Note: the PDK is modified. The flow below ran on IHP SG13G2 with a modified .lib file, in which the cells' delays, pin capacitances and power were randomly rescaled. The results are therefore not those of the original IHP SG13G2. The other PDK files (.lef, .gds, wire RC) are unchanged.

**config.mk**
```make
export PLATFORM = ihp-sg13g2
export DESIGN_NAME = matrix_uart_printer_flat
export DESIGN_NICKNAME = d
export VERILOG_FILES = /design/src/rtl/matrix_uart_printer_pkg.sv /design/src/rtl/matrix_uart_printer_if.sv /design/src/rtl/matrix_uart_printer_dec_digit_split.sv /design/src/rtl/matrix_uart_printer.sv /design/src/flat_wrapper.sv
export SDC_FILE = /design/constraint.sdc
export NUM_CORES = 1
export LEC_CHECK = 0
export ABC_AREA = 1
export ABC_CLOCK_PERIOD_IN_PS = 3100
export BUFFER_PORTS_ARGS = -buffer_cell sg13g2_buf_4
export CORE_MARGIN = 20
export CORE_UTILIZATION = 58
export DETAILED_ROUTE_END_ITERATION = 10
export LIB_FILES = /design/modified/sg13g2_stdcell_typ_1p20V_25C.lib
export PLACE_DENSITY = 0.83
export REMOVE_ABC_BUFFERS = 1
export SYNTH_ARGS = -nofsm -noshare
export SYNTH_HDL_FRONTEND = slang
export SYNTH_HIERARCHICAL = 1
export SYNTH_SLANG_ARGS = --single-unit
```
**constraint.sdc**
```tcl
create_clock -name clk -period 3.1 [get_ports clk]
set_input_delay 0.93 -clock clk [delete_from_list [all_inputs] [get_ports clk]]
set_output_delay 0.93 -clock clk [all_outputs]
set_load 0.1 [all_outputs]
```
**src/rtl/matrix_uart_printer_pkg.sv**
```systemverilog
// Shared types and constants for the matrix printer: matrix shape, ASCII codes
// and the printer FSM state encoding.
package project_pkg;

    localparam int MAT_MAX_ROWS = 5;
    localparam int MAT_MAX_COLS = 5;
    localparam int ROW_IDX_W    = 3;
    localparam int COL_IDX_W    = 3;
    localparam int CHAR_BUF_LEN = 6;

    typedef logic signed [7:0] matrix_element_t;

    typedef struct packed {
        logic [ROW_IDX_W-1:0] rows;
        logic [COL_IDX_W-1:0] cols;
        matrix_element_t [MAT_MAX_ROWS-1:0][MAT_MAX_COLS-1:0] data;
    } matrix_t;

    localparam logic [7:0] ASCII_SPACE = 8'h20;
    localparam logic [7:0] ASCII_MINUS = 8'h2D;
    localparam logic [7:0] ASCII_CR    = 8'h0D;
    localparam logic [7:0] ASCII_LF    = 8'h0A;
    localparam logic [7:0] ASCII_X     = 8'h78;
    localparam logic [7:0] ASCII_ZERO  = 8'h30;

    typedef logic [2:0] mtx_prn_state_t;
    localparam mtx_prn_state_t PRN_IDLE    = 3'd0;
    localparam mtx_prn_state_t PRN_LOAD    = 3'd1;
    localparam mtx_prn_state_t PRN_SEND    = 3'd2;
    localparam mtx_prn_state_t PRN_WAIT_HI = 3'd3;
    localparam mtx_prn_state_t PRN_WAIT_LO = 3'd4;
    localparam mtx_prn_state_t PRN_DONE    = 3'd5;

    function automatic logic [7:0] ascii_digit(input logic [3:0] d);
        return ASCII_ZERO + {4'b0000, d};
    endfunction

endpackage

```
**src/rtl/matrix_uart_printer_if.sv**
```systemverilog
// Request/status and uart_tx byte-strobe signals of the matrix printer.
interface matrix_uart_printer_if;
    import project_pkg::*;

    logic       start;
    matrix_t    matrix;
    logic       busy;
    logic       done;
    logic       tx_en;
    logic [7:0] tx_byte;
    logic       tx_busy;

    modport master (
        input  start, matrix, tx_busy,
        output busy, done, tx_en, tx_byte
    );

    modport slave (
        output start, matrix, tx_busy,
        input  busy, done, tx_en, tx_byte
    );

endinterface

```
**src/rtl/matrix_uart_printer_dec_digit_split.sv**
```systemverilog
// Splits a signed 8-bit value into sign, decimal digits and significant digit count.
module dec_digit_split
    import project_pkg::*;
(
    input  matrix_element_t value_i,
    output logic            neg_o,
    output logic [3:0]      hund_o,
    output logic [3:0]      tens_o,
    output logic [3:0]      ones_o,
    output logic [1:0]      ndig_o
);

    logic [7:0] raw;
    logic [7:0] mag;

    // Unsigned 8-bit negate keeps -128 representable as magnitude 128.
    assign raw    = value_i;
    assign neg_o  = raw[7];
    assign mag    = raw[7] ? (~raw + 8'd1) : raw;
    assign hund_o = 4'(mag / 8'd100);
    assign tens_o = 4'((mag / 8'd10) % 8'd10);
    assign ones_o = 4'(mag % 8'd10);
    assign ndig_o = (mag >= 8'd100) ? 2'd3 : (mag >= 8'd10) ? 2'd2 : 2'd1;

endmodule

```
**src/rtl/matrix_uart_printer.sv**
```systemverilog
// Prints a latched matrix as signed-decimal ASCII rows onto the uart_tx byte strobe.
// Optional MATRIX_TX_HEADER_EN prefixes the stream with "<rows>x<cols>\r\n".
module matrix_uart_printer
    import project_pkg::*;
#(
    parameter int MAX_ROWS = 5,
    parameter int MAX_COLS = 5
) (
    input logic                   clk,
    input logic                   rst,
    matrix_uart_printer_if.master bus
);

`ifdef MATRIX_TX_HEADER_EN
    localparam logic HDR_EN = 1'b1;
`else
    localparam logic HDR_EN = 1'b0;
`endif

    typedef logic [CHAR_BUF_LEN-1:0][7:0] char_buf_t;

    mtx_prn_state_t state_q, state_d;
    matrix_element_t [MAT_MAX_ROWS-1:0][MAT_MAX_COLS-1:0] data_q, data_d;
    logic [ROW_IDX_W-1:0] rows_q, rows_d, row_q, row_d, rows_clamp;
    logic [COL_IDX_W-1:0] cols_q, cols_d, col_q, col_d, cols_clamp;
    char_buf_t  chars_q, chars_d, elem_chars, hdr_chars;
    logic [2:0] cnt_q, cnt_d, idx_q, idx_d, elem_cnt, pos;
    logic [7:0] tx_byte_q, tx_byte_d;
    logic       fin_q, fin_d, hdr_q, hdr_d;
    logic       last_col, last_row, empty;
    logic       dig_neg;
    logic [3:0] dig_h, dig_t, dig_o;
    logic [1:0] dig_n;

    dec_digit_split u_split (
        .value_i (data_q[row_q][col_q]),
        .neg_o   (dig_neg),
        .hund_o  (dig_h),
        .tens_o  (dig_t),
        .ones_o  (dig_o),
        .ndig_o  (dig_n)
    );

    assign rows_clamp = (bus.matrix.rows > ROW_IDX_W'(MAX_ROWS)) ? ROW_IDX_W'(MAX_ROWS) : bus.matrix.rows;
    assign cols_clamp = (bus.matrix.cols > COL_IDX_W'(MAX_COLS)) ? COL_IDX_W'(MAX_COLS) : bus.matrix.cols;
    assign last_col   = (col_q == cols_q - 1'b1);
    assign last_row   = (row_q == rows_q - 1'b1);
    assign empty      = (rows_q == '0) || (cols_q == '0);

    always_comb begin
        hdr_chars    = '0;
        hdr_chars[0] = ascii_digit({1'b0, rows_q});
        hdr_chars[1] = ASCII_X;
        hdr_chars[2] = ascii_digit({1'b0, cols_q});
        hdr_chars[3] = ASCII_CR;
        hdr_chars[4] = ASCII_LF;
    end

    // Packs the current element and its separator left-aligned into the buffer.
    always_comb begin
        elem_chars = '0;
        pos        = '0;
        if (dig_neg) begin
            elem_chars[pos] = ASCII_MINUS;
            pos = pos + 3'd1;
        end
        if (dig_n == 2'd3) begin
            elem_chars[pos] = ascii_digit(dig_h);
            pos = pos + 3'd1;
        end
        if (dig_n >= 2'd2) begin
            elem_chars[pos] = ascii_digit(dig_t);
            pos = pos + 3'd1;
        end
        elem_chars[pos] = ascii_digit(dig_o);
        pos = pos + 3'd1;
        if (last_col) begin
            elem_chars[pos]        = ASCII_CR;
            elem_chars[pos + 3'd1] = ASCII_LF;
            pos = pos + 3'd2;
        end else begin
            elem_chars[pos] = ASCII_SPACE;
            pos = pos + 3'd1;
        end
        elem_cnt = pos;
    end

    always_comb begin
        state_d   = state_q;
        data_d    = data_q;
        rows_d    = rows_q;
        cols_d    = cols_q;
        row_d     = row_q;
        col_d     = col_q;
        chars_d   = chars_q;
        cnt_d     = cnt_q;
        idx_d     = idx_q;
        tx_byte_d = tx_byte_q;
        fin_d     = fin_q;
        hdr_d     = hdr_q;
        case (state_q)
            PRN_IDLE, PRN_DONE: begin
                state_d = PRN_IDLE;
                if (bus.start) begin
                    state_d = PRN_LOAD;
                    data_d  = bus.matrix.data;
                    rows_d  = rows_clamp;
                    cols_d  = cols_clamp;
                    row_d   = '0;
                    col_d   = '0;
                    fin_d   = 1'b0;
                    hdr_d   = HDR_EN;
                end
            end
            PRN_LOAD: begin
                if (hdr_q) begin
                    chars_d   = hdr_chars;
                    cnt_d     = 3'd5;
                    idx_d     = 3'd1;
                    tx_byte_d = hdr_chars[0];
                    hdr_d     = 1'b0;
                    state_d   = PRN_SEND;
                end else if (empty) begin
                    state_d = PRN_DONE;
                end else begin
                    chars_d   = elem_chars;
                    cnt_d     = elem_cnt;
                    idx_d     = 3'd1;
                    tx_byte_d = elem_chars[0];
                    fin_d     = last_col && last_row;
                    state_d   = PRN_SEND;
                    if (last_col) begin
                        col_d = '0;
                        row_d = row_q + 1'b1;
                    end else begin
                        col_d = col_q + 1'b1;
                    end
                end
            end
            PRN_SEND:    state_d = PRN_WAIT_HI;
            PRN_WAIT_HI: if (bus.tx_busy) state_d = PRN_WAIT_LO;
            PRN_WAIT_LO: begin
                if (!bus.tx_busy) begin
                    if (idx_q < cnt_q) begin
                        tx_byte_d = chars_q[idx_q];
                        idx_d     = idx_q + 3'd1;
                        state_d   = PRN_SEND;
                    end else if (fin_q) begin
                        state_d = PRN_DONE;
                    end else begin
                        state_d = PRN_LOAD;
                    end
                end
            end
            default: state_d = PRN_IDLE;
        endcase
    end

    always_ff @(posedge clk) begin
        if (rst) begin
            state_q   <= PRN_IDLE;
            data_q    <= '0;
            rows_q    <= '0;
            cols_q    <= '0;
            row_q     <= '0;
            col_q     <= '0;
            chars_q   <= '0;
            cnt_q     <= '0;
            idx_q     <= '0;
            tx_byte_q <= '0;
            fin_q     <= 1'b0;
            hdr_q     <= 1'b0;
        end else begin
            state_q   <= state_d;
            data_q    <= data_d;
            rows_q    <= rows_d;
            cols_q    <= cols_d;
            row_q     <= row_d;
            col_q     <= col_d;
            chars_q   <= chars_d;
            cnt_q     <= cnt_d;
            idx_q     <= idx_d;
            tx_byte_q <= tx_byte_d;
            fin_q     <= fin_d;
            hdr_q     <= hdr_d;
        end
    end

    assign bus.tx_en   = (state_q == PRN_SEND);
    assign bus.tx_byte = tx_byte_q;
    assign bus.busy    = (state_q != PRN_IDLE) && (state_q != PRN_DONE);
    assign bus.done    = (state_q == PRN_DONE);

endmodule

```
**src/flat_wrapper.sv**
```systemverilog
// flat-port wrapper written by rule: the top's interface ports become plain ports
module matrix_uart_printer_flat import project_pkg::*;
#(
    parameter int MAX_ROWS = 5,
    parameter int MAX_COLS = 5
)
  (clk, rst, bus_start, bus_matrix, bus_tx_busy, bus_busy, bus_done, bus_tx_en, bus_tx_byte);
  matrix_uart_printer_if bus_i ();
  input logic clk;
  input logic rst;
  input wire logic [$bits(bus_i.start)-1:0] bus_start;
  input wire logic [$bits(bus_i.matrix)-1:0] bus_matrix;
  input wire logic [$bits(bus_i.tx_busy)-1:0] bus_tx_busy;
  output wire logic [$bits(bus_i.busy)-1:0] bus_busy;
  output wire logic [$bits(bus_i.done)-1:0] bus_done;
  output wire logic [$bits(bus_i.tx_en)-1:0] bus_tx_en;
  output wire logic [$bits(bus_i.tx_byte)-1:0] bus_tx_byte;
  assign bus_i.start = bus_start;
  assign bus_i.matrix = bus_matrix;
  assign bus_i.tx_busy = bus_tx_busy;
  assign bus_busy = bus_i.busy;
  assign bus_done = bus_i.done;
  assign bus_tx_en = bus_i.tx_en;
  assign bus_tx_byte = bus_i.tx_byte;
  matrix_uart_printer #(.MAX_ROWS(MAX_ROWS), .MAX_COLS(MAX_COLS)) u_core (.clk(clk), .rst(rst), .bus(bus_i));
endmodule
```
**ihp-sg13g2_excerpts/config.mk**
```make
# Some lines of ihp-sg13g2/config.mk
# The design's config.mk overrides what is set with ?=.
export DONT_USE_CELLS += \
sg13g2_lgcp_1 \
sg13g2_sighold \
sg13g2_slgcp_1 \
sg13g2_dfrbp_2
export IO_PLACER_V ?= Metal2
export IO_PLACER_H ?= Metal3
export CORE_MARGIN ?= 17.5
export PLACE_DENSITY ?= 0.65
export MIN_ROUTING_LAYER    ?= Metal2
export MAX_ROUTING_LAYER    ?= Metal5
```
**ihp-sg13g2_excerpts/tech.lef**
```lef
# Some lines of ihp-sg13g2/lef/sg13g2_tech.lef
LAYER Metal2
  TYPE ROUTING ;
  DIRECTION VERTICAL ;
  PITCH 0.48 ;
  WIDTH 0.20 ;
END Metal2
LAYER Metal3
  TYPE ROUTING ;
  DIRECTION HORIZONTAL ;
  PITCH 0.42 ;
  WIDTH 0.20 ;
END Metal3
LAYER Metal4
  TYPE ROUTING ;
  DIRECTION VERTICAL ;
  PITCH 0.48 ;
  WIDTH 0.20 ;
END Metal4
LAYER Metal5
  TYPE ROUTING ;
  DIRECTION HORIZONTAL ;
  PITCH 0.42 ;
  WIDTH 0.20 ;
END Metal5
# Some lines of ihp-sg13g2/lef/sg13g2_stdcell.lef
SITE CoreSite
  CLASS CORE ;
  SIZE 0.48 BY 3.78 ;
END CoreSite
```
**ihp-sg13g2_excerpts/setRC.tcl**
```tcl
# Some lines of ihp-sg13g2/setRC.tcl
# kohm/um and pF/um, for estimates until the routed wires are extracted.
set_layer_rc -layer Metal2 -resistance 2.53519E-03 -capacitance 1.69121E-04
set_layer_rc -layer Metal3 -resistance 1.54329E-03 -capacitance 1.82832E-04
set_layer_rc -layer Metal4 -resistance 6.31424E-04 -capacitance 1.66454E-04
set_layer_rc -layer Metal5 -resistance 6.84051E-04 -capacitance 8.57431E-05
set_wire_rc -signal -resistance 2.07259E-03 -capacitance 1.73072E-04
set_wire_rc -clock -resistance 2.48603E-03 -capacitance 1.44812E-04
```
**ihp-sg13g2_excerpts/modified/cells.lib**
```liberty
/* modified .lib: these are not the original PDK's values */
/* Excerpt of the modified library that the flow read. It holds, for a selection of cell families,
   the type with the most total area after synthesis of run 1. It also covers part of the worst
   setup path after layout of run 1. Some of that path's arcs have their delay table, with only the
   index points near the path's slews and loads. Of an arc's conditions, only those that set its
   delay on the path are kept. The other tables are samples, cut to their first index points. Other
   cells, attributes and tables are omitted. */
/* /design/modified/sg13g2_stdcell_typ_1p20V_25C.lib (modified) */
library (sg13g2_stdcell_typ_1p20V_25C) {
  delay_model : table_lookup;
  capacitive_load_unit (1,pf);
  leakage_power_unit : "1pW";
  time_unit : "1ns";
  voltage_unit : "1V";
  input_threshold_pct_fall : 50;
  input_threshold_pct_rise : 50;
  nom_voltage : 1.2;
  output_threshold_pct_fall : 50;
  output_threshold_pct_rise : 50;
  slew_lower_threshold_pct_fall : 20;
  slew_lower_threshold_pct_rise : 20;
  slew_upper_threshold_pct_fall : 80;
  slew_upper_threshold_pct_rise : 80;
  power_lut_template (POWER_7x7ds1) {
    variable_1 : input_transition_time;
    variable_2 : total_output_net_capacitance;
  }
  lu_table_template (TIMING_DELAY_7x7ds1) {
    variable_1 : input_net_transition;
    variable_2 : total_output_net_capacitance;
  }
  power_lut_template (passive_POWER_7x1ds1) {
    variable_1 : input_transition_time;
  }
  cell (sg13g2_a21oi_1) {
    area : 9.072;
    cell_leakage_power : 59.528;
    pin (Y) {
      direction : "output";
      function : "!((A1*A2)+B1)";
      max_capacitance : 0.3;
      internal_power () {
        related_pin : "B1";
        rise_power (POWER_7x7ds1) {
          index_1 ("0.0186, 0.0966");
          index_2 ("0.001, 0.0234, 0.039");
          values ( \
            "0.0040568, 0.00486621, 0.00479154", \
            "0.00394927, 0.00441602, 0.0045029" \
          );
        }
      }
    }
    pin (A1) {
      direction : "input";
      capacitance : 0.00364684;
    }
    pin (A2) {
      direction : "input";
      capacitance : 0.00368988;
    }
    pin (B1) {
      direction : "input";
      capacitance : 0.00348273;
    }
  }
  cell (sg13g2_a21oi_2) {
    area : 14.5152;
    pin (Y) {
      direction : "output";
      function : "!((A1*A2)+B1)";
      max_capacitance : 0.6;
      timing () {
        related_pin : "B1";
        timing_sense : negative_unate;
        timing_type : combinational;
        when : "(A1 * !A2)";
        cell_rise (TIMING_DELAY_7x7ds1) {
          index_1 ("0.0186, 0.0966");
          index_2 ("0.001, 0.0468");
          values ( \
            "0.0619068, 0.272885", \
            "0.101724, 0.327148" \
          );
        }
      }
    }
    pin (A1) {
      direction : "input";
      capacitance : 0.00703378;
    }
    pin (A2) {
      direction : "input";
      capacitance : 0.00735714;
    }
    pin (B1) {
      direction : "input";
      capacitance : 0.00682453;
    }
  }
  cell (sg13g2_buf_2) {
    area : 9.072;
    cell_leakage_power : 161.575;
    pin (X) {
      direction : "output";
      function : "A";
      max_capacitance : 0.6;
      timing () {
        related_pin : "A";
        timing_sense : positive_unate;
        timing_type : combinational;
        cell_fall (TIMING_DELAY_7x7ds1) {
          index_1 ("0.0186, 0.0966, 0.174");
          index_2 ("0.001, 0.0468");
          values ( \
            "0.0598267, 0.120117", \
            "0.0953821, 0.156946", \
            "0.118758, 0.182189" \
          );
        }
      }
    }
    pin (A) {
      direction : "input";
      capacitance : 0.0021216;
    }
  }
  cell (sg13g2_dfrbpq_1) {
    area : 48.9888;
    cell_leakage_power : 474.78;
    pin (Q) {
      direction : "output";
      function : "IQ";
      max_capacitance : 0.3;
    }
    pin (CLK) {
      direction : "input";
      capacitance : 0.00315744;
      internal_power () {
        rise_power (passive_POWER_7x1ds1) {
          index_1 ("0.0186, 0.0966, 0.174");
          values ( \
            "0.0124829, 0.0120464, 0.0120762" \
          );
        }
      }
    }
    pin (D) {
      direction : "input";
      capacitance : 0.00161837;
    }
    pin (RESET_B) {
      direction : "input";
      capacitance : 0.00579879;
    }
    ff (IQ,IQN) {
      clear : "RESET_B'";
      clocked_on : "CLK";
      next_state : "D";
    }
  }
  cell (sg13g2_dfrbpq_2) {
    area : 50.8032;
    pin (Q) {
      direction : "output";
      function : "IQ";
      max_capacitance : 0.6;
      timing () {
        related_pin : "CLK";
        timing_sense : non_unate;
        timing_type : rising_edge;
        cell_fall (TIMING_DELAY_7x7ds1) {
          index_1 ("0.0186, 0.0966");
          index_2 ("0.001, 0.0468, 0.078");
          values ( \
            "0.148448, 0.20396, 0.235163", \
            "0.181892, 0.23734, 0.268576" \
          );
        }
      }
    }
    pin (CLK) {
      direction : "input";
      capacitance : 0.00316813;
    }
    pin (D) {
      direction : "input";
      capacitance : 0.00162254;
    }
    pin (RESET_B) {
      direction : "input";
      capacitance : 0.00584902;
    }
    ff (IQ,IQN) {
      clear : "RESET_B'";
      clocked_on : "CLK";
      next_state : "D";
    }
  }
  cell (sg13g2_inv_1) {
    area : 5.4432;
    cell_leakage_power : 32.7617;
    pin (Y) {
      direction : "output";
      function : "!(A)";
      max_capacitance : 0.3;
      timing () {
        related_pin : "A";
        timing_sense : negative_unate;
        timing_type : combinational;
        cell_fall (TIMING_DELAY_7x7ds1) {
          index_1 ("0.0186, 0.0966");
          index_2 ("0.001, 0.0234");
          values ( \
            "0.0202815, 0.0735912", \
            "0.0404779, 0.120207" \
          );
        }
      }
    }
    pin (A) {
      direction : "input";
      capacitance : 0.00318287;
    }
  }
  cell (sg13g2_nand2_1) {
    area : 7.2576;
    cell_leakage_power : 50.3723;
    pin (Y) {
      direction : "output";
      function : "!(A*B)";
      max_capacitance : 0.3;
    }
    pin (A) {
      direction : "input";
      capacitance : 0.00328996;
    }
    pin (B) {
      direction : "input";
      capacitance : 0.00339506;
    }
  }
  cell (sg13g2_nand2_2) {
    area : 10.8864;
    pin (Y) {
      direction : "output";
      function : "!(A*B)";
      max_capacitance : 0.6;
      timing () {
        related_pin : "A";
        timing_sense : negative_unate;
        timing_type : combinational;
        cell_fall (TIMING_DELAY_7x7ds1) {
          index_1 ("0.0186, 0.0966, 0.174, 0.3294");
          index_2 ("0.001, 0.0468");
          values ( \
            "0.0302573, 0.140051", \
            "0.053044, 0.185175", \
            "0.0659007, 0.224369", \
            "0.0832057, 0.286035" \
          );
        }
      }
    }
    pin (A) {
      direction : "input";
      capacitance : 0.00637445;
    }
    pin (B) {
      direction : "input";
      capacitance : 0.00651297;
    }
  }
  cell (sg13g2_nor2_1) {
    area : 7.2576;
    cell_leakage_power : 57.2172;
    pin (Y) {
      direction : "output";
      function : "!(A+B)";
      max_capacitance : 0.3;
    }
    pin (A) {
      direction : "input";
      capacitance : 0.00252376;
    }
    pin (B) {
      direction : "input";
      capacitance : 0.00242282;
    }
  }
  cell (sg13g2_nor2_2) {
    area : 10.8864;
    pin (Y) {
      direction : "output";
      function : "!(A+B)";
      max_capacitance : 0.3;
      timing () {
        related_pin : "A";
        timing_sense : negative_unate;
        timing_type : combinational;
        cell_rise (TIMING_DELAY_7x7ds1) {
          index_1 ("0.0186, 0.0966, 0.174");
          index_2 ("0.001, 0.0234, 0.039");
          values ( \
            "0.0401825, 0.108327, 0.154591", \
            "0.0639827, 0.139636, 0.186712", \
            "0.0760822, 0.163945, 0.213767" \
          );
        }
      }
    }
    pin (A) {
      direction : "input";
      capacitance : 0.00481676;
    }
    pin (B) {
      direction : "input";
      capacitance : 0.00465159;
    }
  }
  cell (sg13g2_o21ai_1) {
    area : 9.072;
    cell_leakage_power : 84.8488;
    pin (Y) {
      direction : "output";
      function : "!((A1+A2)*B1)";
      max_capacitance : 0.3;
      timing () {
        related_pin : "A2";
        timing_sense : negative_unate;
        timing_type : combinational;
        cell_rise (TIMING_DELAY_7x7ds1) {
          index_1 ("0.0186, 0.0966");
          index_2 ("0.001, 0.0234");
          values ( \
            "0.0590686, 0.218528", \
            "0.0887764, 0.254512" \
          );
        }
      }
      internal_power () {
        related_pin : "B1";
        rise_power (POWER_7x7ds1) {
          index_1 ("0.0186, 0.0966");
          index_2 ("0.001, 0.0234");
          values ( \
            "0.0034005, 0.00443169", \
            "0.00309255, 0.00395777" \
          );
        }
      }
    }
    pin (A1) {
      direction : "input";
      capacitance : 0.00330412;
    }
    pin (A2) {
      direction : "input";
      capacitance : 0.00327379;
    }
    pin (B1) {
      direction : "input";
      capacitance : 0.00314544;
    }
  }
  cell (sg13g2_tielo) {
    area : 7.2576;
    cell_leakage_power : 51.4847;
    pin (L_LO) {
      direction : "output";
      function : "0";
    }
  }
  cell (sg13g2_xnor2_1) {
    area : 14.5152;
    cell_leakage_power : 114.913;
    pin (Y) {
      direction : "output";
      function : "!(A^B)";
      max_capacitance : 0.3;
      timing () {
        related_pin : "B";
        timing_sense : non_unate;
        timing_type : combinational;
        cell_rise (TIMING_DELAY_7x7ds1) {
          index_1 ("0.0186, 0.0966");
          index_2 ("0.001, 0.0234");
          values ( \
            "0.0410118, 0.156783", \
            "0.065632, 0.188114" \
          );
        }
      }
    }
    pin (A) {
      direction : "input";
      capacitance : 0.00455365;
    }
    pin (B) {
      direction : "input";
      capacitance : 0.00412153;
    }
  }
}
```
(results with the modified .lib)
The excerpt's cells in the synthesized netlist of run 1

Instances and area:

| library cell     | number | area (µm²) |
|---|---|---|
| dfrbpq_1         | 256    | 12,541.1 |
| o21ai_1          | 306    | 2,776.0 |
| a21oi_1          | 244    | 2,213.6 |
| nor2_1           | 270    | 1,959.6 |
| inv_1            | 254    | 1,382.6 |
| nand2_1          | 126    | 914.5 |
| buf_2            | 54     | 489.9 |
| xnor2_1          | 20     | 290.3 |
| nor2_2           | 24     | 261.3 |
| nand2_2          | 10     | 108.9 |
| tielo            | 2      | 14.5 |
| other types (20) | 280    | 2,922.8 |
| total            | 1,846  | 25,875.0 |

Cell delays on the worst setup path of the routed design of run 1

Loads are pin plus wire capacitance. Wire resistance can move a delay away from a plain table lookup.

Path kind: register to register
Clock arrival at the launching flip-flop: 0.2663 ns

Arc by arc:

| library cell      | pins     | edge in and out | wire delay to the input (ns) | input slew (ns) | load capacitance (pF) | arc delay (ns) |
|---|---|---|---|---|---|---|
| dfrbpq_2          | CLK -> Q | rise -> fall    | 0.0000                       | 0.0254          | 0.0241                | 0.1793 |
| buf_1             | A -> X   | fall -> fall    | 0.0001                       | 0.0440          | 0.0110                | 0.0863 |
| nand2_2           | B -> Y   | fall -> rise    | 0.0002                       | 0.0422          | 0.0418                | 0.1034 |
| buf_8             | A -> X   | rise -> rise    | 0.0009                       | 0.1074          | 0.0395                | 0.1100 |
| nor2_2            | B -> Y   | rise -> fall    | 0.0007                       | 0.0348          | 0.0060                | 0.0315 |
| nor3_2            | B -> Y   | fall -> rise    | 0.0001                       | 0.0292          | 0.0135                | 0.1264 |
| nor2_2            | B -> Y   | rise -> fall    | 0.0003                       | 0.1194          | 0.0111                | 0.0666 |
| nor2_2            | A -> Y   | fall -> rise    | 0.0002                       | 0.0554          | 0.0078                | 0.0732 |
| nand2_2           | B -> Y   | rise -> fall    | 0.0001                       | 0.0523          | 0.0163                | 0.0859 |
| nand2_2           | A -> Y   | fall -> rise    | 0.0004                       | 0.0754          | 0.0105                | 0.0558 |
| nand2_2           | A -> Y   | rise -> fall    | 0.0001                       | 0.0516          | 0.0077                | 0.0572 |
| nand2_2           | A -> Y   | fall -> rise    | 0.0000                       | 0.0432          | 0.0091                | 0.0429 |
| [... 17 more ...] | --       | --              | --                           | --              | --                    | -- |
| buf_2             | A -> X   | fall -> fall    | 0.0001                       | 0.0406          | 0.0121                | 0.0845 |
| a21oi_2           | B1 -> Y  | fall -> rise    | 0.0003                       | 0.0307          | 0.0110                | 0.1146 |
| nand2_2           | A -> Y   | rise -> fall    | 0.0001                       | 0.1094          | 0.0093                | 0.0798 |
| nor2b_2           | B_N -> Y | fall -> fall    | 0.0001                       | 0.0580          | 0.0165                | 0.1112 |
| nor2b_2           | A -> Y   | fall -> rise    | 0.0002                       | 0.0431          | 0.0062                | 0.0542 |
| xnor2_1           | B -> Y   | rise -> rise    | 0.0001                       | 0.0475          | 0.0099                | 0.0970 |
| nor2_1            | B -> Y   | rise -> fall    | 0.0001                       | 0.0957          | 0.0047                | 0.0565 |
| nor2b_1           | A -> Y   | fall -> rise    | 0.0000                       | 0.0403          | 0.0073                | 0.0815 |
| inv_1             | A -> Y   | rise -> fall    | 0.0001                       | 0.0805          | 0.0072                | 0.0568 |
| o21ai_1           | A2 -> Y  | fall -> rise    | 0.0001                       | 0.0394          | 0.0058                | 0.1013 |
| nor2_2            | B -> Y   | rise -> fall    | 0.0000                       | 0.1006          | 0.0056                | 0.0502 |
| nor2_2            | B -> Y   | fall -> rise    | 0.0001                       | 0.0485          | 0.0027                | 0.0454 |

Arrival: 3.4729 ns
Required time: 3.2616 ns
Slack: -0.2112 ns

(results with the modified .lib)
==> results.cfg, run 1 <==
[run_status]
status = finished with violations
violations = negative setup slack

[setup_path]
worstPathArrival_ns = 3.47
worst_setup_path_end_kind = flop
cpMostUsedCell = nor2_2
path_buf_inv = 6
critPathMaxFanout = 8
path_class = reg2reg
crit_path_start_kind = flop
cp_slowest_stage_delay_ns = 0.18
crit_required_ns = 3.26
crit_family = simple AND/OR/NAND/NOR gates
crit_slowest_cell = dfrbpq_2

[synth]
syn_avg_cell_area_um2 = 14.0
ys_seq_elements = 256
ys_seq_area_share_pct = 48.5
syn-cell-area_mm2 = 0.0259
synth_top_area_cell = dfrbpq_1
ys.warnings.count = 5
post-synth-top-count-cell = o21ai_1
synth_commonest_cells = o21ai_1 (306), nor2_1 (270), dfrbpq_1 (256), inv_1 (254), a21oi_1 (244)
synth_top_area_share_pct = 48.5
netlist_instances = 1846
synthFlopType = dfrbpq_1
synth.area.top_cells = dfrbpq_1 (48%), o21ai_1 (11%), a21oi_1 (8.6%)
ys_types = 31

[cells_and_area]
fin_area_mm2 = 0.0343
fill_cells = 1878
final_core_util_pct = 78.3
seq_area_mm2 = 0.0126
multi_input_area_mm2 = 0.0108
drive_gt1_share_pct = 19.6
syn_to_final_growth_pct = 32.5
n_antenna_cell = 0
nets = 2758

[cts]
cts.sinks = 256
cts_made_buffers = 41
root_buffer = buf_8
cts_hold_buf = 0
cts.clk_slew.worst_paths_ns = 0.03
cts_max_level = 3
cts_tree = done
clk_latency_ns = 0.27
cts_buffer_depth = 3

[die]
start_util_pct = 59.1
dieWidth_um = 251
taps = 0
core-area_mm2 = 0.0438
boundaryPins = 221
dieArea_mm2 = 0.0631
die_h_um = 251
placementRows = 55

[sta]
maxSlewViolCount = 0
fin_worst_skew_ns = 0.00626
finalCriticalPeriod_ns = 3.31
drv_fanout = 0
max_freq_ghz = 0.302
final_hold_viol_count = 0
slew_headroom_pct = 81.6
worst_hold_slack_ns = 0.269
final-setup-viol-count = 19
finalCritPeriodShare_pct = 107
fin_ws_ns = -0.211
tightest_slew_ns = 0.461
rsz0062_at_grt = true

[routing]
wl_per_cell_um = 24.6
drtIter0Drc = 1016
wl_um = 62600
dr.pass1.iters = 4
viasPerCell = 5.65
dr_total_vias = 14400
drc = 0
postRouteAntennaNets = 0

[global_route]
antenna_found_initial = 0
grt.total_usage_pct = 12.7
grt_pass1_wl_um = 94600
grt_max_degree = 9
grt_pass1_vias = 14100
overflow = 0

[place]
place_area_mm2 = 0.0313
port_buffers = 218
gp_congestion = 0.551
place_ws_ns = -0.272
dp_hpwl_um = 48600

[worst_hold_path]
hp-class = reg2reg

[flow_run]
drv_cap = 0
-- cell type report --
type / instances / area share [%]
Clock buffer: 41 / 4.85
Sequential cell: 256 / 36.6
Multi-Input combinational cell: 1187 / 31.5
Tie cell: 261 / 5.52
Inverter: 273 / 4.63
Timing Repair Buffer: 528 / 16.9
-- through the flow --
step	setup TNS (ns)	instances
after CTS	-0.293	2525
after detailed placement	-3.13	2439
final	-2.97	2546
after global routing	-7.62	2546
after global placement	-0.0163	2439
after floorplan	-2037.67	1977
-- metal layers --
metal / GRT usage [%] / wire, um / vias to the layer above
Metal5: 0 / 41 / -
Metal2: 32.8 / 32800 / 6496
Metal3: 19.2 / 26100 / 588
Metal4: 0.486 / 3790 / 5
Metal1: - / - / 7297
-- registers in the layout (all words and copies together), names as in the netlist --
signal              cells
u_core/data_q         200
u_core/chars_q         28
u_core/bus.tx_byte      6
u_core/cnt_q            3
u_core/col_q            3
u_core/cols_q           3
u_core/idx_q            3
u_core/row_q            3
u_core/rows_q           3
u_core/state_q          3
u_core/fin_q            1
-- cells in the final DEF, fill, tap and decap left out, types with 7 or more instances in the layout --
cell	instances
xnor2_1	20
nand2_1	99
buf_16	32
nor2b_1	30
nor2_1	230
tiehi	256
nor2_2	64
nor3_1	64
nand2_2	37
inv_1	249
nand3_1	30
buf_2	36
nor2b_2	16
buf_1	252
a21oi_2	9
o21ai_1	306
inv_2	14
buf_4	224
inv_4	7
dfrbpq_1	251
a21oi_1	235
nor3_2	26
buf_8	25
-- tightest hold or removal path: stages (launching register included) --
cell and delay, ns:
dfrbpq_1 0.15, nand2_1 0.04, o21ai_1 0.04
-- worst paths after layout --
check / startpoint / end / slack (ns) / depth (start not counted)
max: u_core/row_q[0] / u_core/bus.tx_byte[2] / -0.21 / 40
min: u_core/chars_q[37] / u_core/chars_q[37] / 0.27 / 2
max reg2reg: u_core/row_q[0] / u_core/bus.tx_byte[2] / -0.21 / 40
min reg2reg: u_core/chars_q[37] / u_core/chars_q[37] / 0.27 / 2
-- cell families after synthesis --
logic type,synth area share (%)
XOR/XNOR,1.18
buffers and inverters,11.5
AO/OA/AOI/OAI,19.5
flip-flops,48.5
AND/OR/NAND/NOR,19.2
other,0.0841
-- repair_timing --
action	in CTS	in global routing
setup buffers	45	44
gates resized for setup	67	103
setup endpoints to repair	21	33
gates cloned	0	0
pin swaps	32	65
Power of run 1 is not shown: default switching activity piles up to over one toggle a cycle in this logic, so the estimate is an artifact.
==> run 2: changes to the inputs <==
--- a/config.mk
+++ b/config.mk
@@ -8,7 +8,6 @@
 export ABC_AREA = 1
 export ABC_CLOCK_PERIOD_IN_PS = 3100
 export BUFFER_PORTS_ARGS = -buffer_cell sg13g2_buf_4
-export CORE_MARGIN = 20
 export CORE_UTILIZATION = 58
 export DETAILED_ROUTE_END_ITERATION = 10
 export LIB_FILES = /design/modified/sg13g2_stdcell_typ_1p20V_25C.lib
(results with the modified .lib)
==> run 2 against run 1 <==
Net effect: the flow still finishes with violations (negative setup slack); first-iteration DRC count down 4.3%; flip-flop and latch count is the same; hold slack got worse by 0.0025 ns; critical path depth grew 1; clock skew rose by 0.0047 ns; die area shrank 3.9%; design area increased by 0.39%; largest cell class unchanged.
==> results.cfg, run 2 (synthesized netlist as in run 1, its figures left out) <==
[worst_hold_path]
hp-class = reg2reg

[global_route]
grt.total_usage_pct = 13.0
antenna_found_initial = 0
overflow = 0
grt_max_degree = 9
grt_pass1_vias = 14000
grt_pass1_wl_um = 93800

[sta]
final-setup-viol-count = 19
fin_ws_ns = -0.377
final_hold_viol_count = 0
rsz0062_at_grt = true
finalCriticalPeriod_ns = 3.48
fin_worst_skew_ns = 0.0109
fin_tns_setup_ns = -5.95
max_freq_ghz = 0.288
slew_headroom_pct = 75.3
tightest_slew_ns = 0.620
drv_fanout = 0
finalCritPeriodShare_pct = 112
maxSlewViolCount = 0

[setup_path]
crit_required_ns = 3.27
crit_path_start_kind = flop
path_class = reg2reg
worstPathArrival_ns = 3.64
worst_setup_path_end_kind = flop
critPathMaxFanout = 6
cp_slowest_stage_delay_ns = 0.21
crit_slowest_cell = dfrbpq_2
cpMostUsedCell = nor2b_2

[die]
start_util_pct = 59.1
core-area_mm2 = 0.0438
taps = 0
die_h_um = 246
dieWidth_um = 246
placementRows = 55
boundaryPins = 221
dieArea_mm2 = 0.0606

[flow_run]
drv_cap = 0

[cells_and_area]
drive_gt1_share_pct = 20.6
regMostFlops = u_core/data_q
largest_reg_flops = 200
most-common-layout-cells = o21ai_1 (306), tiehi (256), dfrbpq_1 (253)
final_core_util_pct = 78.6
nets = 2761
fill_cells = 1870
mostFrequentLayoutCell = o21ai_1
syn_to_final_growth_pct = 33.0
fin_area_mm2 = 0.0344
n_antenna_cell = 0

[place]
dp_hpwl_um = 47600
port_buffers = 218
gp_congestion = 0.546
place_area_mm2 = 0.0313

[routing]
postRouteAntennaNets = 0
route.metal4.wl_um = 3840
viasPerCell = 5.62
dr_total_vias = 14300
wl_per_cell_um = 24.1
drc = 0
wl_metal2_um = 31700
dr.pass1.iters = 5
wl_um = 61400
drtIter0Drc = 972
wl_metal3_um = 25800

[cts]
cts.sinks = 256
cts_buffer_depth = 3
cts.clk_slew.worst_paths_ns = 0.03
cts_max_level = 3
cts_tree = done
cts_hold_buf = 0
cts_made_buffers = 41
root_buffer = buf_8
clk_latency_ns = 0.27

[run_status]
violations = negative setup slack
status = finished with violations
## run 2: changes by cell type in the layout (fill, tap and decap cells not counted), moves of 3 or more
cell,change
a21oi_2,+3
nor3_1,-3
buf_2,+8
buf_1,-4
inv_2,+5
inv_1,-6
nor3_2,+3
nand2_1,-6
nand2_2,+6
a21oi_1,-3
## run 2: path summary, 6_finish.rpt
kind                            slack (ns)                    end  depth (start not counted)                from
worst min register to register        0.27     u_core/chars_q[37]                          2  u_core/chars_q[37]
worst max register to register       -0.38  u_core/bus.tx_byte[0]                         41     u_core/row_q[1]
worst max-delay path                 -0.38  u_core/bus.tx_byte[0]                         41     u_core/row_q[1]
worst min-delay path                  0.27     u_core/chars_q[37]                          2  u_core/chars_q[37]
## run 2: metrics by stage
step                std cells  setup slack [ns]  hold slack (ns)
floorplan                1977             -9.64            0.248
global placement         2440            0.0204            0.259
detailed placement       2440            -0.316            0.263
CTS                      2525           -0.0239            0.270
global route             2549            -0.617            0.285
finish                   2549            -0.377            0.266
## run 2: what timing repair did
item	in CTS	in global routing
resized for setup	92	100
pin swaps	35	45
setup buffers	44	44
setup endpoints to repair	19	33
## run 2: layer usage
metal	vias to the layer above	part of all wire, %	global-route usage, %
Metal5	-	0.011	0
Metal4	4	6.3	0.740
Metal3	604	42	19.5
Metal2	6419	52	33.2
Metal1	7304	-	-
## run 2: cell type report
type	instances	area [um^2]	share of cell area (%)
inverters	273	1600	4.65
clock buffers	41	1660	4.83
multi-input cells	1187	10900	31.6
repair buffers	531	5830	16.9
flip-flops and latches	256	12500	36.5
tie cells	261	1890	5.50
## run 2: critical path: cells and delay by family (launching register included)
family	cells	cell delay, ns
compound gates	3	0.31
simple gates	28	2.03
buf+inv	8	0.59
xor+xnor	2	0.26
flops	1	0.21
Power of run 2 is left out for the same reason.
